File: src/rtl/arena_painter.sv
// Row-by-row bulk initialiser for the Conway arena: clear, fill, checkerboard,
// pseudo-random (Galois LFSR) or invert, behind the shared start/ready row-write port set.
module arena_painter #(
  parameter int          ARENA_WIDTH       = 10,
  parameter int          ARENA_HEIGHT      = 10,
  parameter logic [15:0] LFSR_DEFAULT_SEED = 16'hACE1
) (
  input  logic                   clk,
  input  logic                   rst_n,
  input  logic                   start,
  input  logic [2:0]             mode,
  input  logic [15:0]            seed,
  input  logic [ARENA_WIDTH-1:0] arena_columns_cur,
  output logic                   ready,
  output logic                   done,
  output logic [7:0]             arena_row_select,
  output logic [ARENA_WIDTH-1:0] arena_columns_new,
  output logic                   arena_columns_write,
  output logic [1:0]             state_dbg
);

  typedef enum logic [1:0] {
    IDLE   = 2'd0,
    READ   = 2'd1,
    WRITE  = 2'd2,
    FINISH = 2'd3
  } state_t;

  localparam logic [2:0] MODE_CLEAR   = 3'd0;
  localparam logic [2:0] MODE_FILL    = 3'd1;
  localparam logic [2:0] MODE_CHECKER = 3'd2;
  localparam logic [2:0] MODE_RANDOM  = 3'd3;
  localparam logic [2:0] MODE_INVERT  = 3'd4;
  localparam logic [7:0] LAST_ROW     = 8'(ARENA_HEIGHT - 1);

  // Handshake: a job is accepted on a rising edge where start=1 and ready=1;
  // start while ready=0 is dropped. done pulses for exactly one cycle per job.

  state_t      state;
  logic [2:0]  mode_q;
  logic [15:0] lfsr;
  logic [15:0] seed_eff;

  assign seed_eff  = (seed == 16'h0000) ? LFSR_DEFAULT_SEED : seed;
  assign state_dbg = state;

  function automatic logic [15:0] galois_step(input logic [15:0] v);
    return (v >> 1) ^ (v[0] ? 16'hB400 : 16'h0000);
  endfunction

  function automatic logic [ARENA_WIDTH-1:0] row_pattern(
    input logic [2:0]             m,
    input logic [7:0]             row,
    input logic [15:0]            lv,
    input logic [ARENA_WIDTH-1:0] cur
  );
    logic [ARENA_WIDTH-1:0] p;
    p = '0;
    for (int i = 0; i < ARENA_WIDTH; i++) begin
      case (m)
        MODE_FILL:    p[i] = 1'b1;
        MODE_CHECKER: p[i] = (i[0] == row[0]);
        MODE_RANDOM:  p[i] = lv[i % 16];
        MODE_INVERT:  p[i] = ~cur[i];
        default:      p[i] = 1'b0;
      endcase
    end
    return p;
  endfunction

  // Outputs are computed for the state being entered, so write rises in the
  // first cycle after the accept edge.
  always_ff @(posedge clk or negedge rst_n) begin
    if (!rst_n) begin
      state               <= IDLE;
      mode_q              <= MODE_CLEAR;
      lfsr                <= LFSR_DEFAULT_SEED;
      ready               <= 1'b1;
      done                <= 1'b0;
      arena_row_select    <= 8'd0;
      arena_columns_new   <= '0;
      arena_columns_write <= 1'b0;
    end else begin
      case (state)
        IDLE: begin
          ready               <= 1'b1;
          done                <= 1'b0;
          arena_columns_write <= 1'b0;
          if (start && ready) begin
            mode_q           <= mode;
            ready            <= 1'b0;
            arena_row_select <= 8'd0;
            lfsr             <= seed_eff;
            if (mode == MODE_INVERT) begin
              state <= READ;
            end else if (mode <= MODE_RANDOM) begin
              state               <= WRITE;
              arena_columns_write <= 1'b1;
              arena_columns_new   <= row_pattern(mode, 8'd0, seed_eff, arena_columns_cur);
              lfsr                <= galois_step(seed_eff);
            end else begin
              state <= FINISH;
              done  <= 1'b1;
            end
          end
        end
        READ: begin
          state               <= WRITE;
          arena_columns_write <= 1'b1;
          arena_columns_new   <= row_pattern(mode_q, arena_row_select, lfsr, arena_columns_cur);
        end
        WRITE: begin
          if (arena_row_select == LAST_ROW) begin
            state               <= FINISH;
            arena_columns_write <= 1'b0;
            done                <= 1'b1;
          end else begin
            arena_row_select <= arena_row_select + 8'd1;
            if (mode_q == MODE_INVERT) begin
              state               <= READ;
              arena_columns_write <= 1'b0;
            end else begin
              arena_columns_write <= 1'b1;
              arena_columns_new   <= row_pattern(mode_q, arena_row_select + 8'd1, lfsr,
                                                 arena_columns_cur);
              lfsr                <= galois_step(lfsr);
            end
          end
        end
        FINISH: begin
          state               <= IDLE;
          done                <= 1'b0;
          ready               <= 1'b1;
          arena_columns_write <= 1'b0;
        end
        default: state <= IDLE;
      endcase
    end
  end

endmodule

File: config.mk
export PLATFORM = asap7
export DESIGN_NAME = arena_painter
export DESIGN_NICKNAME = d
export VERILOG_FILES = /design/src/rtl/arena_painter.sv
export SDC_FILE = /design/constraint.sdc
export NUM_CORES = 1
export LEC_CHECK = 0
export ABC_AREA = 1
export ABC_CLOCK_PERIOD_IN_PS = 745
export BUFFER_PORTS_ARGS = -buffer_cell BUFx2_ASAP7_75t_R
export CAP_MARGIN = 15
export CELL_PAD_IN_SITES_DETAIL_PLACEMENT = 1
export CELL_PAD_IN_SITES_GLOBAL_PLACEMENT = 1
export CORE_ASPECT_RATIO = 1.2
export CORE_MARGIN = 1
export CORE_UTILIZATION = 50
export CORNER = TC
export CTS_BUF_LIST = BUFx4_ASAP7_75t_R
export DETAILED_ROUTE_END_ITERATION = 10
export HOLD_SLACK_MARGIN = 15.0
export PLACE_DENSITY_LB_ADDON = 0.15
export SYNTH_ARGS = -nofsm -noshare
export SYNTH_HDL_FRONTEND = slang
export SYNTH_SLANG_ARGS = --single-unit
File: constraint.sdc
# times in ps, capacitances in fF
create_clock -name clk -period 745 [get_ports clk]
set_clock_uncertainty 15 [all_clocks]
set_input_delay 37.25 -clock clk [delete_from_list [all_inputs] [get_ports clk]]
set_output_delay 37.25 -clock clk [all_outputs]
set_load 2 [all_outputs]
File: asap7_excerpts/config.mk
# From asap7/config.mk (excerpt)
# A value set with ?= is a default, which the design's own settings replace.
export DONT_USE_CELLS          = *x1p*_ASAP7* *xp*_ASAP7*
export DONT_USE_CELLS          += SDF* ICG*
export IO_PLACER_H             ?= M4
export IO_PLACER_V             ?= M5
export PLACE_DENSITY ?= 0.60
export MIN_ROUTING_LAYER       ?= M2
export MIN_CLK_ROUTING_LAYER   ?= M4
export MAX_ROUTING_LAYER       ?= M7
File: asap7_excerpts/tech.lef
# From asap7/lef/asap7_tech_1x_201209.lef (excerpt)
LAYER M2
  TYPE ROUTING ;
  DIRECTION HORIZONTAL ;
  WIDTH 0.018 ;
  PITCH 0.045 0.036 ;
END M2
LAYER M3
  TYPE ROUTING ;
  DIRECTION VERTICAL ;
  PITCH 0.036 ;
  WIDTH 0.018 ;
END M3
LAYER M4
  TYPE ROUTING ;
  DIRECTION HORIZONTAL ;
  PITCH 0.048 ;
  WIDTH 0.024 ;
END M4
LAYER M5
  TYPE ROUTING ;
  DIRECTION VERTICAL ;
  PITCH 0.048 ;
  WIDTH 0.024 ;
END M5
LAYER M6
  TYPE ROUTING ;
  DIRECTION HORIZONTAL ;
  PITCH 0.064 ;
  WIDTH 0.032 ;
END M6
LAYER M7
  TYPE ROUTING ;
  DIRECTION VERTICAL ;
  PITCH 0.064 ;
  WIDTH 0.032 ;
  TYPE ROUTING ;
  DIRECTION VERTICAL ;
END M7
# From asap7/lef/asap7sc7p5t_28_R_1x_220121a.lef (excerpt)
SITE asap7sc7p5t
  CLASS CORE ;
  SIZE 0.054 BY 0.270 ;
END asap7sc7p5t
File: asap7_excerpts/setRC.tcl
# From asap7/setRC.tcl (excerpt)
# kohm/um and fF/um, for estimates until the routed wires are extracted.
set_layer_rc -layer M2 -resistance 4.62311E-02 -capacitance 1.84542E-01
set_layer_rc -layer M3 -resistance 3.63251E-02 -capacitance 1.53955E-01
set_layer_rc -layer M4 -resistance 2.03083E-02 -capacitance 1.89434E-01
set_layer_rc -layer M5 -resistance 1.93005E-02 -capacitance 1.71593E-01
set_layer_rc -layer M6 -resistance 1.18619E-02 -capacitance 1.76146E-01
set_layer_rc -layer M7 -resistance 1.25311E-02 -capacitance 1.47030E-01
set_wire_rc -signal -resistance 3.23151E-02 -capacitance 1.73323E-01
set_wire_rc -clock -resistance 5.13971E-02 -capacitance 1.44549E-01
File: asap7_excerpts/cells.lib
/* Excerpt of the cell library that the flow read, with its values unchanged. Cells: for some kinds
   of gate, the type with the most instances after synthesis (run 1). Some cells of the worst setup
   path after layout (run 1) are included. Some of that path's arcs have their delay table, in full.
   Further tables are examples, with their first few index points only. Units and nominal
   conditions, the same in each file, are given once. Everything else is left out. */
/* asap7/lib/NLDM/asap7sc7p5t_AO_RVT_TT_nldm_211120.lib.gz */
library (asap7sc7p5t_AO_RVT_TT_nldm_211120) {
  delay_model : table_lookup;
  capacitive_load_unit (1,ff);
  leakage_power_unit : "1pW";
  time_unit : "1ps";
  voltage_unit : "1V";
  nom_temperature : 25;
  nom_voltage : 0.7;
  operating_conditions (PVT_0P7V_25C) {
    process : 1;
    temperature : 25;
    voltage : 0.7;
  }
  cell (AOI21x1_ASAP7_75t_R) {
    area : 0.11664;
    leakage_power () {
      value : 126.959;
    }
    pin (Y) {
      direction : output;
      function : "(!A1 * !B) + (!A2 * !B)";
    }
    pin (A1) {
      direction : input;
      capacitance : 1.11252;
    }
    pin (A2) {
      direction : input;
      capacitance : 0.963289;
    }
    pin (B) {
      direction : input;
      capacitance : 1.13437;
    }
  }
}
/* asap7/lib/NLDM/asap7sc7p5t_INVBUF_RVT_TT_nldm_220122.lib.gz */
library (asap7sc7p5t_INVBUF_RVT_TT_nldm_211120) {
  lu_table_template (delay_template_7x7_x1) {
    variable_1 : input_net_transition;
    variable_2 : total_output_net_capacitance;
  }
  cell (INVx1_ASAP7_75t_R) {
    area : 0.04374;
    leakage_power () {
      value : 51.1588;
    }
    pin (Y) {
      direction : output;
      function : "!A";
    }
    pin (A) {
      direction : input;
      capacitance : 0.619928;
    }
  }
  cell (INVx2_ASAP7_75t_R) {
    area : 0.05832;
    pin (Y) {
      direction : output;
      function : "!A";
      timing () {
        related_pin : "A";
        timing_sense : negative_unate;
        timing_type : combinational;
        cell_fall (delay_template_7x7_x1) {
          index_1 ("5, 10, 20, 40, 80, 160, 320");
          index_2 ("1.44, 2.88, 5.76, 11.52, 23.04, 46.08, 92.16");
          values ( \
            "5.72438, 8.12161, 12.8499, 22.1735, 40.862, 78.2716, 153.012", \
            "7.30973, 9.83937, 14.5092, 23.8839, 42.5137, 79.938, 154.639", \
            "9.59509, 12.9774, 18.1067, 27.4291, 46.1422, 83.5147, 158.124", \
            "12.5998, 17.2747, 24.2315, 34.7631, 53.3924, 90.5851, 165.239", \
            "16.4394, 22.9061, 32.6405, 46.77, 67.9027, 104.956, 179.416", \
            "21.1929, 30.1373, 43.4081, 62.7872, 91.71, 134.283, 208.809", \
            "26.7563, 38.9331, 57.5861, 84.5454, 124.127, 182.486, 267.653" \
          );
        }
      }
    }
    pin (A) {
      direction : input;
      capacitance : 1.19281;
    }
  }
}
/* asap7/lib/NLDM/asap7sc7p5t_SEQ_RVT_TT_nldm_220123.lib */
library (asap7sc7p5t_SEQ_RVT_TT_nldm_220123) {
  lu_table_template (delay_template_7x7) {
    variable_1 : input_net_transition;
    variable_2 : total_output_net_capacitance;
  }
  power_lut_template (passive_power_template_7x1) {
    variable_1 : input_transition_time;
  }
  cell (DFFASRHQNx1_ASAP7_75t_R) {
    area : 0.37908;
    leakage_power () {
      value : 288.555;
    }
    pin (QN) {
      direction : output;
      function : "IQN";
      timing () {
        related_pin : "CLK";
        timing_sense : non_unate;
        timing_type : rising_edge;
        cell_rise (delay_template_7x7) {
          index_1 ("5, 10, 20, 40, 80, 160, 320");
          index_2 ("0.72, 1.44, 2.88, 5.76, 11.52, 23.04, 46.08");
          values ( \
            "51.286, 56.4726, 65.0016, 79.1087, 103.387, 149.391, 240.437", \
            "53.0107, 58.1956, 66.7304, 80.8384, 105.117, 151.12, 242.151", \
            "56.3661, 61.5683, 70.0939, 84.197, 108.496, 154.343, 245.679", \
            "61.9452, 67.1315, 75.668, 89.7751, 114.05, 160.054, 251.087", \
            "69.8395, 75.034, 83.5705, 97.6775, 121.97, 167.944, 259.157", \
            "80.5917, 85.7686, 94.3048, 108.414, 132.658, 178.637, 269.669", \
            "94.6007, 99.7828, 108.309, 122.414, 146.703, 192.672, 283.54" \
          );
        }
      }
    }
    pin (CLK) {
      direction : input;
      capacitance : 0.462899;
      internal_power () {
        when : "(!D * !RESETN * !SETN * !QN)";
        rise_power (passive_power_template_7x1) {
          index_1 ("5, 10");
          values ( \
            "0.267014, 0.264108" \
          );
        }
      }
    }
    pin (D) {
      direction : input;
      capacitance : 0.561679;
    }
    pin (RESETN) {
      direction : input;
      capacitance : 0.73979;
    }
    pin (SETN) {
      direction : input;
      capacitance : 1.07945;
    }
    ff (IQN,IQNN) {
      clear : "!SETN";
      clocked_on : "CLK";
      next_state : "!D";
      preset : "!RESETN";
    }
  }
}
/* asap7/lib/NLDM/asap7sc7p5t_SIMPLE_RVT_TT_nldm_211120.lib.gz */
library (asap7sc7p5t_SIMPLE_RVT_TT_nldm_211120) {
  lu_table_template (delay_template_7x7_x1) {
    variable_1 : input_net_transition;
    variable_2 : total_output_net_capacitance;
  }
  cell (NOR2x1_ASAP7_75t_R) {
    area : 0.08748;
    leakage_power () {
      value : 82.0628;
    }
    pin (Y) {
      direction : output;
      function : "(!A * !B)";
    }
    pin (A) {
      direction : input;
      capacitance : 1.00136;
    }
    pin (B) {
      direction : input;
      capacitance : 1.01718;
    }
  }
  cell (NOR2x2_ASAP7_75t_R) {
    area : 0.1458;
    pin (Y) {
      direction : output;
      function : "(!A * !B)";
      timing () {
        related_pin : "B";
        timing_sense : negative_unate;
        timing_type : combinational;
        cell_rise (delay_template_7x7_x1) {
          index_1 ("5, 10, 20, 40, 80, 160, 320");
          index_2 ("1.44, 2.88, 5.76, 11.52, 23.04, 46.08, 92.16");
          values ( \
            "8.34589, 11.2507, 17.0118, 28.2723, 50.7796, 95.738, 185.601", \
            "9.89096, 12.8734, 18.6496, 29.9308, 52.5435, 97.4514, 187.264", \
            "12.4282, 16.01, 21.7877, 33.1574, 55.6265, 100.49, 190.381", \
            "15.8227, 20.4957, 27.949, 39.6375, 62.1807, 107.256, 196.874", \
            "20.1114, 26.5314, 36.6688, 52.0416, 75.9927, 120.925, 210.315", \
            "25.5267, 34.1195, 47.5992, 68.4126, 100.217, 147.987, 238.288", \
            "32.1251, 43.3743, 61.5303, 89.5269, 132.023, 196.224, 293.337" \
          );
        }
      }
    }
    pin (A) {
      direction : input;
      capacitance : 1.93079;
    }
    pin (B) {
      direction : input;
      capacitance : 2.05083;
    }
  }
}
# Use of the excerpt's cells after synthesis (run 1)

Instances and area:

| library cell                  | number | area of all instances (µm²) |
|---|---|---|
| NOR2x1                        | 72     | 6.299 |
| INVx1                         | 60     | 2.624 |
| AOI21x1                       | 55     | 6.415 |
| DFFASRHQNx1                   | 42     | 15.921 |
| INVx2                         | 6      | 0.350 |
| NOR2x2                        | 2      | 0.292 |
| types not in the excerpt (23) | 192    | 19.085 |
| all cells                     | 429    | 50.986 |

# Cell delays on the worst setup path of the routed design (run 1)

Loads are pin plus wire capacitance. Wire resistance can move a delay away from a plain table lookup.

Path type: register -> register
Clock arrival at the launching flip-flop: 57.2 ps

Arcs:

| library cell | arc       | transitions  | input wire delay (ps) | input transition (ps) | output load (fF) | arc delay (ps) | output arrival (ps) |
|---|---|---|---|---|---|---|---|
| DFFASRHQNx1  | CLK -> QN | rise -> rise | 0.0                   | 26.4                  | 5.98             | 86.6           | 143.7 |
| INVx4        | A -> Y    | rise -> fall | 0.8                   | 66.8                  | 5.25             | 19.9           | 164.5 |
| NOR2x2       | B -> Y    | fall -> rise | 0.4                   | 24.1                  | 21.66            | 50.8           | 215.7 |
| INVx2        | A -> Y    | rise -> fall | 1.6                   | 108.2                 | 32.40            | 84.0           | 301.3 |
| AOI21x1      | B -> Y    | fall -> rise | 14.3                  | 145.9                 | 4.66             | 61.2           | 376.8 |
| NOR2x1       | B -> Y    | rise -> fall | 0.2                   | 77.8                  | 1.98             | 28.9           | 405.9 |
| OR3x1        | A -> Y    | fall -> fall | 0.1                   | 39.7                  | 1.28             | 37.8           | 443.9 |
| AOI21x1      | A2 -> Y   | fall -> rise | 0.1                   | 16.4                  | 0.64             | 12.9           | 456.9 |

Data arrival time: 456.9 ps
Required time: 771.4 ps
Slack: 314.5 ps

==> results of run 1 <==
[registers in the layout, summed over array words and instances (netlist names)]
name and cells:
lfsr 16, arena_columns_new 10, arena_row_select 8, mode_q 3
state_dbg 2, arena_columns_write 1, done 1, ready 1
[synthesized netlist by cell type]
cell / count
NAND2x1: 39
AOI211x1: 3
OR3x1: 6
AND4x1: 1
AO21x1: 18
NAND2x2: 1
INVx2: 6
AOI22x1: 1
OAI21x1: 36
NOR3x1: 1
AO22x1: 1
BUFx12f: 1
NAND3x1: 1
NOR2x2: 2
TIEHIx1: 1
INVx4: 1
DFFASRHQNx1: 42
BUFx2: 11
AOI21x1: 55
OR4x1: 3
AND2x2: 25
BUFx3: 3
NOR2x1: 72
INVx1: 60
XOR2x2: 3
AND3x1: 12
OA211x2: 3
AO32x1: 2
OA21x2: 19
[per-stage QoR]
step	total power, mW	hold WS [ps]	utilization
5_1_grt	0.1050	15.26	0.6100
3_3_place_gp	0.06111	53.94	0.5831
6_report	0.1019	12.50	0.6100
4_1_cts	0.1020	15.11	0.6100
2_1_floorplan	0.05524	-4.418	-
3_5_place_dp	0.06134	55.33	0.5831
[worst register-to-register path: cells and delay by family, from the launching register on]
family                 cells  stage delay, ps
AO/OA/AOI/OAI              2              89
buffers and inverters      2             106
flip-flops                 1              87
AND/OR/NAND/NOR            3             118
[layout by cell type (no fill, tap or decap), drive strengths merged, types with 19 or more instances in the layout]
cell type	instances
BUF	87
NOR2	74
INV	69
AOI21	55
DFFASRHQN	42
TIEHI	42
NAND2	40
OAI21	36
AND2	25
OA21	19
[how the worst min path moves through the flow]
stage                           endpoint  slack [ps]  cells past startpoint
CTS                              lfsr[6]          15                      5
finish              arena_columns_new[6]          13                      2
detailed placement  arena_columns_new[4]          55                      3
global placement     arena_row_select[5]          54                      1
floorplan                        lfsr[0]          -4                      0
global route        arena_columns_new[1]          15                      6
[cell families after synthesis]
family,Yosys count,share of synthesized area
xor+xnor,3,0.009437
compound gates,138,0.3043
simple gates,163,0.2871
flops,42,0.3123
buf+inv,82,0.08607
other cells,1,0.0008579
[cell type report]
cell class                 instances  area (sq um)
timing repair buffer              81         5.919
multi-input combinational        304         30.63
inverter                          67         3.062
clock buffer                       6        0.6124
clock inverter                     2        0.1604
fill                             864         38.67
tap                               80         2.333
tie                               42         1.837
sequential                        42         15.92
[layer usage]
layer	wire, microns	up-vias	track usage
M1	-	1567	-
M2	406	2218	0.2094
M3	656	187	0.2485
M4	86	33	0.01977
M5	31	0	0.02501
M6	0	0	0
M7	0	-	0
[timing repair]
| action | in CTS | in global routing |
|---|---|---|
| hold buffers | 26 | 0 |
| hold endpoints to repair | 53 | 0 |
| gates resized for setup | 0 | 0 |
[power groups by stage]
stage	combinational (mW)	sequential (mW)	clock [mW]
3_3_place_gp	0.0150	0.0461	0
3_5_place_dp	0.0153	0.0461	0
2_1_floorplan	0.00917	0.0461	0
4_1_cts	0.0172	0.0446	0.0401
5_1_grt	0.0183	0.0446	0.0421
6_report	0.0173	0.0446	0.0400
==> out/qor.txt, run 1 <==
Post-layout min period: 430.5 ps
Peak Freq: 2323 MHz
Crit Path Category: flop to flop
Crit-path slowest cell: DFFASRHQNx1
Placement Setup Slack: 317.5 ps
Layout cell share with drive strength beyond 1: 0.2739
WL/cell: 1.891 microns
1st-pass router iterations: 3
Final period utilization: 0.5778
CORE AREA: 99.14 sq um
Total CTS buffers: 5
CP Launch Point: state_dbg[0]
TritonCTS clock tree: done
Routed Antenna Nets: 0
Setup ws final: 314.5 ps
Clock Tree Root: BUFx4
Critical Path Source Type: flop
Post-route cell area: 60.48 sq um
Initial drt markers: 68
Worst Max-Slew Pin Slew: 213.6 ps
Die H: 13.06 microns
Reg power frac: 0.438
GRT Residual Overflow: 0
Final Hold Fails: 0
CP endpoint: arena_row_select[5]
N_diodes: 0
Sink Count: 42
Crit path DAT: 457 ps
Power Dens Cells: 1684 nW/um^2
Post-Syn Area: 50.99 sq um
# IOs: 55
Worst vdd ir: 0.8799 mV
Switching Power: 35.22 uW
Worst min path class: primary input to asynchronous set/reset pin
RePlAce Congestion: 0.5454
Mapped Cells: 429
End of the worst register-to-register path: arena_row_select[5]
Global-route wire length before repair: 1965 microns
CP max stage delay: 87 ps
Drt drc: 0
Crit-path max FO: 28
Part of the power in the clock network: 0.392
FF-to-FF path depth: 7
Vias per inst: 6.418
Worst-case clock buffer depth: 2
Top cells by area, synth: DFFASRHQNx1 31%, AOI21x1 13%, NOR2x1 12%
GR Util All Layers: 0.1048
Critical path depth in cells: 7
Worst path required time: 771 ps
Leak: 53.24 nW
RSZ-0062 raised after global routing: no
Die ar.: 146.5 sq um
Most used cell, CP: AOI21x1
Run status: finished, final reports clean
Yosys warning count: 1
CP Cell Sequence: INVx4 -> NOR2x2 -> INVx2 -> AOI21x1 -> NOR2x1 -> OR3x1 -> AOI21x1
Std cell rows: 40
Register bit total from synthesis: 42
Synthesized area per cell: 0.1188 sq um
Critical path's top delay family: simple AND/OR/NAND/NOR gates
Total Wirelength: 1180 microns
Vias in the first global route: 4094
Worst rel slew slack: 0.3324
Post-Route Setup TNS: 0 ps
Htree depth: 2
Die width: 11.22 microns
Register area share after synthesis: 0.3123
Non-Filler Instances: 624
DP Wirelength: 912.9 microns
Final Setup Violations: 0
Combinational power share: 0.169
Max Slew Vio Count: 0
Worst Setup End Kind: flop
Post-synth top area cell: DFFASRHQNx1
Layout Nets: 575
Post-CTS setup buffer count: 0
Clk slew on worst S/H paths: 26 ps
PortBufs: 54
Switching part of the total power: 0.3458
Post-synth cell types: 29
Worst Path Buf+Inv: 2
Clock latency on the worst-skew pair: 58 ps
Placed cells: 590
Internal: 66.58 uW
Initial Util: 0.5143
Worst r2r src: state_dbg[0]
Area Overhead vs Synth: 18.62%
Share of Yosys cell area claimed by the top area cell type: 0.3123
Vias post-DR: 4005
Reg2reg setup slack: 315 ps
Pin count of the biggest net entering global routing: 43
Dpl cell area: 57.81 sq um
Max Cap Viol: 0
No activity file was read; power rests on OpenSTA's default activity.
==> inputs of run 2 (changes only) <==
--- a/config.mk
+++ b/config.mk
@@ -6,14 +6,14 @@
 export NUM_CORES = 1
 export LEC_CHECK = 0
 export ABC_AREA = 1
-export ABC_CLOCK_PERIOD_IN_PS = 745
+export ABC_CLOCK_PERIOD_IN_PS = 375
 export BUFFER_PORTS_ARGS = -buffer_cell BUFx2_ASAP7_75t_R
 export CAP_MARGIN = 15
 export CELL_PAD_IN_SITES_DETAIL_PLACEMENT = 1
 export CELL_PAD_IN_SITES_GLOBAL_PLACEMENT = 1
 export CORE_ASPECT_RATIO = 1.2
 export CORE_MARGIN = 1
-export CORE_UTILIZATION = 50
+export CORE_UTILIZATION = 42
 export CORNER = TC
 export CTS_BUF_LIST = BUFx4_ASAP7_75t_R
 export DETAILED_ROUTE_END_ITERATION = 10
==> constraint.sdc (replaced) <==
# times in ps, capacitances in fF
create_clock -name clk -period 375 [get_ports clk]
set_clock_uncertainty 15 [all_clocks]
set_input_delay 18.75 -clock clk [delete_from_list [all_inputs] [get_ports clk]]
set_output_delay 18.75 -clock clk [all_outputs]
set_load 2 [all_outputs]
==> run 2 against run 1 <==
Against the previous run: final area rose by 9.3%; via count rose by 4.4%; core utilization fell by 5.3 points; largest power group unchanged; combinational power rose by 140%; clock-buffer cell count did not move; worst setup slack got worse by 290 ps; clock power rose by 94%; highest routed layer unchanged; largest cell class unchanged; die area rose by 16%; routed wire length rose by 5.4%; hold slack improved by 2.8 ps; first-iteration DRC count rose by 19%; cell count rose by 12%.
==> out/qor.txt, run 2 (same netlist as run 1, synthesis figures left out) <==
Reg2reg setup slack: 20 ps (-294 ps)
Initial Util: 0.4296 (-0.08466)
Routed Antenna Nets: 0 (unchanged)
N_diodes: 0 (unchanged)
Max Slew Vio Count: 0 (unchanged)
Reg power frac: 0.427 (-0.011)
Post-Route Setup TNS: 0 ps (unchanged)
Hold EP: done
DRT M2 WL: 456 microns (+12%)
Die width: 12.06 microns (+7.5%)
Crit-path max FO: 9 (-68%)
Pin count of the biggest net entering global routing: 32 (-26%)
Die ar.: 169.6 sq um (+16%)
Worst vdd ir: 1.172 mV (+33%)
DP Wirelength: 954.8 microns (+4.6%)
FF-to-FF path depth: 10 (+3)
Worst r2r src: state_dbg[1]
Max FFs per register: 16 (unchanged)
RSZ-0062 raised after global routing: no
GRT Residual Overflow: 0 (unchanged)
Top reg by flops: lfsr
Clock Tree Root: BUFx4
Core Util, Final: 0.5569 (-0.05312)
Die H: 14.07 microns (+7.7%)
Power Dens Cells: 3141 nW/um^2 (+87%)
# IOs: 55 (unchanged)
CP Cell Sequence: INVx2 -> NOR2x1 -> NOR2x2 -> AND2x2 -> OAI21x1 -> NAND2x1 -> NOR2x1 -> BUFx2 -> AOI21x1 -> BUFx2
WL/cell: 1.775 microns (-6.2%)
Biggest regs: lfsr x16, arena_columns_new x10, arena_row_select x8
Switching part of the total power: 0.3375 (-0.008283)
Crit Path Category: flop to flop
Part of the power in the clock network: 0.374 (-0.018)
CP max stage delay: 79 ps (-8 ps)
Area of the multi-input gates: 30.76 sq um (+0.43%)
Filler cells: 990 (+15%)
Vias post-DR: 4182 (+4.4%)
Vias per inst: 5.966 (-7.1%)
Clk slew on worst S/H paths: 26 ps (about the same)
Post-layout min period: 354.6 ps (-75.90 ps)
Std cell rows: 44 (+10%)
Critical path's top delay family: simple AND/OR/NAND/NOR gates
Worst min path class: primary input to flop
Worst rel slew slack: 0.6078 (+0.2753)
RePlAce Congestion: 0.5405 (-0.90%)
Worst Max-Slew Pin Slew: 125.5 ps (-88.10 ps)
Max Cap Viol: 0 (unchanged)
Sink Count: 42 (unchanged)
Reg area: 15.92 sq um (unchanged)
End of the worst register-to-register path: arena_columns_new[9]
Critical Path Source Type: flop
Final Hold Fails: 0 (unchanged)
Total CTS buffers: 5 (unchanged)
Most frequent cells in the layout: 139 x BUFx2, 72 x NOR2x1, 59 x INVx1
Worst Path Buf+Inv: 3 (+1)
GR Util All Layers: 0.09305 (-0.01177)
PortBufs: 54 (unchanged)
Run status: finished, final reports clean
Area Overhead vs Synth: 29.63%
1st-pass router iterations: 3 (unchanged)
Layout cell share with drive strength beyond 1: 0.3589 (+0.08499)
Total Wirelength: 1244 microns (+5.4%)
Combinational power share: 0.199 (+0.030)
Crit path DAT: 382 ps (-75 ps)
HP Start: mode[0]
Routed wl M3: 695 microns (+5.9%)
Most common cell after layout, fill and taps aside: BUFx2
Internal: 137.5 uW (+110%)
Peak Freq: 2820 MHz (+21%)
Final period utilization: 0.9456 (+0.3678)
Drt drc: 0 (unchanged)
Worst hold path cell count: 5
M4 WL: 58 microns (-33%)
Worst-case clock buffer depth: 2 (unchanged)
Global-route wire length before repair: 2034 microns (+3.5%)
Critical path depth in cells: 10 (+3)
Vias in the first global route: 4289 (+4.8%)
Leak: 60.89 nW (+14%)
Initial drt markers: 81 (+19%)
Final Setup Violations: 0 (unchanged)
TritonCTS clock tree: done
Clock latency on the worst-skew pair: 58 ps (about the same)
Worst path required time: 402 ps (-369 ps)
Htree depth: 2 (unchanged)
Worst Setup End Kind: flop
CORE AREA: 118.7 sq um (+20%)
Crit-path slowest cell: DFFASRHQNx1
Layout Nets: 644 (+12%)
Switching Power: 70.07 uW (+99%)
run 2: metrics by stage:
stage | hold WS (ps) | instance area (sq um) | setup slack (ps) | std cells | total power [mW]
floorplan | -22.92 | 52.78 | 61.72 | 470 | 0.1097
global placement | 25.72 | 58.98 | 23.65 | 608 | 0.1222
detailed placement | 28.39 | 58.98 | 11.51 | 608 | 0.1225
CTS | 15.08 | 65.87 | 6.876 | 700 | 0.2086
global route | 16.33 | 66.09 | 4.565 | 701 | 0.2148
finish | 15.28 | 66.09 | 20.40 | 701 | 0.2076
run 2: power groups by stage:
| stage | Clock (mW) | Combinational, mW | Sequential [mW] |
|---|---|---|---|
| floorplan | 0 | 0.0182 | 0.0915 |
| global placement | 0 | 0.0307 | 0.0915 |
| detailed placement | 0 | 0.0310 | 0.0915 |
| CTS | 0.0788 | 0.0411 | 0.0886 |
| global route | 0.0824 | 0.0438 | 0.0886 |
| finish | 0.0776 | 0.0414 | 0.0886 |
run 2: cell type report:
cell class,instances,area share
multi-input cells,304,0.4655
flip-flops and latches,42,0.2409
repair buffers,150,0.1688
inverters,67,0.04655
well taps,88,0.03883
tie cells,42,0.02780
clock buffers,6,0.009265
clock inverters,2,0.002427
run 2: worst reg2reg max path, delay by kind of cell (launching register included):
kind                   cells  stage delay, ps
AO/OA/AOI/OAI              2              26
buffers and inverters      3              76
flip-flops                 1              79
AND/OR/NAND/NOR            5             143
run 2: worst max path at each step:
stage	startpoint	end	slack, ps
3_3_place_gp	state_dbg[1]	lfsr[13]	24
4_1_cts	state_dbg[1]	lfsr[14]	7
2_1_floorplan	state_dbg[0]	lfsr[1]	62
6_report	state_dbg[1]	arena_columns_new[9]	20
5_1_grt	state_dbg[1]	arena_columns_new[9]	5
3_5_place_dp	state_dbg[1]	lfsr[13]	12
run 2: repair_timing:
| action | in CTS | in global routing |
|---|---|---|
| resized for setup | 0 | 2 |
| hold buffers | 84 | 1 |
| endpoints found under the hold margin | 52 | 1 |
| setup buffers | 0 | 0 |
| endpoints found under the setup margin | 0 | 12 |
run 2: routing by layer:
layer / share of wire / GRT usage / vias to the layer above
M1: - / - / 1704
M2: 0.37 / 0.1861 / 2283
M3: 0.56 / 0.2201 / 155
M4: 0.047 / 0.01647 / 40
M5: 0.027 / 0.02228 / 0
M6: 0 / 0 / 0
M7: 0 / 0 / -
==> inputs of run 3 (changes only) <==
--- a/config.mk
+++ b/config.mk
@@ -5,7 +5,7 @@
 export SDC_FILE = /design/constraint.sdc
 export NUM_CORES = 1
 export LEC_CHECK = 0
-export ABC_AREA = 1
+export ABC_AREA = 0
 export ABC_CLOCK_PERIOD_IN_PS = 375
 export BUFFER_PORTS_ARGS = -buffer_cell BUFx2_ASAP7_75t_R
 export CAP_MARGIN = 15
==> run 3 against run 2 <==
Against the previous run: core utilization decreased by 1.0 points; final area decreased by 18%; register-to-register slack improved by 10 ps; power decreased by 8.5%; fmax increased by 2.9%; via count decreased by 14%; synthesized cell count decreased by 25%; combinational power decreased by 27%; die area decreased by 15%; cell count decreased by 23%; clock power decreased by 4.4%; highest routed layer unchanged.
==> out/qor.txt, run 3 <==
Worst Max-Slew Pin Slew: 150.6 ps (+25.04 ps)
Vias per inst: 6.625 (+11%)
GRT Residual Overflow: 0 (unchanged)
Clock latency on the worst-skew pair: 58 ps (about the same)
Most used cell, CP: BUFx2
Yosys warning count: 1 (unchanged)
Max Cap Viol: 0 (unchanged)
Die H: 12.98 microns (-7.7%)
Max Slew Vio Count: 0 (unchanged)
Run status: finished, final reports clean
DRT M2 WL: 387 microns (-15%)
Crit path DAT: 371 ps (-10 ps)
Register area share after synthesis: 0.3771 (+0.06480)
Dpl cell area: 49.38 sq um (-16%)
Vias post-DR: 3591 (-14%)
Clock Tree Root: BUFx4
Worst rel slew slack: 0.5295 (-0.07824)
Post-synth cell types: 35 (+21%)
Power Dens Cells: 3524 nW/um^2 (+12%)
PortBufs: 54 (unchanged)
Worst r2r src: state_dbg[0]
Post-Route Setup TNS: 0 ps (unchanged)
Initial Util: 0.4284 (-0.001201)
Reg2reg setup slack: 30 ps (+10 ps)
Critical path's top delay family: flip-flops
Reg area: 15.92 sq um (unchanged)
Die width: 11.15 microns (-7.5%)
Asr flop ratio synth: 1.000 (unchanged)
M4 Use GR: 0.02183 (+0.005361)
Share of Yosys cell area claimed by the top area cell type: 0.3771 (+0.06480)
Layout Nets: 493 (-23%)
Post-Syn Area: 42.22 sq um (-17%)
Most common cell after layout, fill and taps aside: BUFx2
Layout cell share with drive strength beyond 1: 0.4307 (+0.07185)
Htree depth: 2 (unchanged)
Area Overhead vs Synth: 27.66%
Post-layout min period: 344.6 ps (-10.01 ps)
Worst min path class: primary input to flop
Worst vdd ir: 1.647 mV (+41%)
Pin count of the biggest net entering global routing: 34 (+6.3%)
Top cells by area, synth: DFFASRHQNx1 38%, AO21x1 7.5%, OA211x2 5.8%
Drt drc: 0 (unchanged)
FF-to-FF path depth: 7 (-3)
Clk slew on worst S/H paths: 25 ps (about the same)
N_diodes: 0 (unchanged)
Top reg by flops: lfsr
GR Util All Layers: 0.09493 (+0.001882)
Critical Path Source Type: flop
Busiest layer in global routing: M3
Filler cells: 754 (-24%)
Vias in the first global route: 3574 (-17%)
Grt M3 use: 0.2118 (-0.008279)
Final period utilization: 0.9189 (-0.02669)
RePlAce Congestion: 0.5638 (+4.3%)
Mapped Cells: 320 (-25%)
RSZ-0062 raised after global routing: no
Post-synth top cells: 42 x DFFASRHQNx1, 42 x INVx1, 36 x AO21x1, 21 x OA211x2
TritonCTS clock tree: done
End of the worst register-to-register path: arena_columns_new[8]
# IOs: 55 (unchanged)
Synthesized area per cell: 0.1319 sq um (+11%)
Initial drt markers: 121 (+49%)
CORE AREA: 98.56 sq um (-17%)
Total CTS buffers: 5 (unchanged)
Register bit total from synthesis: 42 (unchanged)
Routed wl M3: 577 microns (-17%)
Die ar.: 144.8 sq um (-15%)
Hold EP: arena_columns_new[9]
Peak Freq: 2902 MHz (+2.9%)
Post-CTS Resized: 0 (unchanged)
Crit-path max FO: 12 (+3)
Worst path required time: 402 ps (about the same)
HP Start: arena_columns_cur[9]
Std cell rows: 40 (-9.1%)
Total Wirelength: 1089 microns (-12%)
Primary FF master, synth: DFFASRHQNx1
Most frequent cells in the layout: 106 x BUFx2, 42 x INVx1, 42 x DFFASRHQNx1, 42 x TIEHIx1, 36 x AO21x1
Sink Count: 42 (unchanged)
M4 WL: 85 microns (+47%)
Area of the multi-input gates: 22.58 sq um (-27%)
M2 Usage GRT: 0.1967 (+0.01055)
Max FFs per register: 16 (unchanged)
Crit-path slowest cell: DFFASRHQNx1
Leak: 49.00 nW (-20%)
Post-route cell area: 53.90 sq um (-18%)
Routed Antenna Nets: 0 (unchanged)
WL/cell: 2.009 microns (+13%)
Final Hold Fails: 0 (unchanged)
Global-route wire length before repair: 1738 microns (-15%)
DP Wirelength: 796.6 microns (-17%)
Crit Path Category: flop to flop
Worst Path Buf+Inv: 3 (unchanged)
CP Cell Sequence: INVx1 -> NAND2x1 -> AO21x1 -> OA222x2 -> BUFx2 -> AOI22x1 -> BUFx2
Worst-case clock buffer depth: 2 (unchanged)
Final Setup Violations: 0 (unchanged)
Biggest regs: lfsr x16, arena_columns_new x10, arena_row_select x8
CP max stage delay: 94 ps (+15 ps)
Worst hold path cell count: 5 (unchanged)
Post-synth top area cell: DFFASRHQNx1
1st-pass router iterations: 4 (+1)
Worst Setup End Kind: flop
## run 3: cell types whose count changed in the layout (fill, tap and decap cells not counted), sizes merged, moves of 11 or more
cell | before | now
NOR2 | 74 | 5
OA211 | 3 | 21
NAND2 | 40 | 16
OR2 | 0 | 11
AOI21 | 55 | 9
BUF | 156 | 120
AND2 | 25 | 13
AO21 | 18 | 36
INV | 69 | 47
OAI21 | 36 | 9
## run 3: report_power, final
| part | switching [mW] | leakage, nW | internal (mW) |
|---|---|---|---|
| combinational | 0.0171 | 41.3 | 0.0132 |
| sequential | 0 | 6.87 | 0.0854 |
| clock | 0.0440 | 0.819 | 0.0303 |
## run 3: final cells by class
class | instances | share of cell area
inverter | 45 | 0.03733
clock buffer | 6 | 0.01136
tap | 80 | 0.04328
sequential | 42 | 0.2954
multi-input combinational | 211 | 0.4190
timing repair buffer | 114 | 0.1574
clock inverter | 2 | 0.002164
tie | 42 | 0.03408
## run 3: how the worst max path moves through the flow
stage	start	end	slack, ps	cells past startpoint
after CTS	state_dbg[0]	lfsr[13]	32	6
after detailed placement	state_dbg[0]	lfsr[13]	33	6
after global placement	state_dbg[0]	lfsr[13]	44	6
final	state_dbg[0]	arena_columns_new[8]	30	7
after floorplan	state_dbg[1]	lfsr[15]	51	8
after global routing	state_dbg[0]	lfsr[13]	21	6
## run 3: through the flow
stage	hold WS (ps)	total power [mW]	setup slack, ps	instances	utilization
finish	15.76	0.1900	30.41	542	0.5469
global route	16.25	0.1974	21.15	542	0.5469
CTS	15.64	0.1912	32.29	542	0.5469
detailed placement	40.73	0.1111	33.38	482	0.5010
global placement	40.39	0.1111	44.36	482	0.5010
floorplan	-22.92	0.09959	51.17	361	-
## run 3: layer usage
layer | up-vias | part of all wire
M4 | 36 | 0.078
M1 | 1378 | -
M3 | 192 | 0.53
M6 | 0 | 0
M7 | - | 0
M2 | 1985 | 0.36
M5 | 0 | 0.035
## run 3: cells by family (layout without fill, tap and decap cells)
| kind of cell | after synthesis | in the layout | share of synthesized area |
|---|---|---|---|
| simple gates | 87 | 87 | 0.1903 |
| other cells | 1 | 42 | 0.001036 |
| compound gates | 117 | 117 | 0.3180 |
| flops | 42 | 42 | 0.3771 |
| buf+inv | 66 | 167 | 0.08702 |
| xor+xnor | 7 | 7 | 0.02659 |
## run 3: worst min-delay path: stages
cell     delay, ps
BUFx2           13
OR2x2           17
AO21x1          16
AND4x1          31
AOI21x1          9
## run 3: repair_timing
action / CTS / global route
hold buffers: 52 / 0
hold endpoints to repair: 62 / 0
setup buffers: 0 / 0
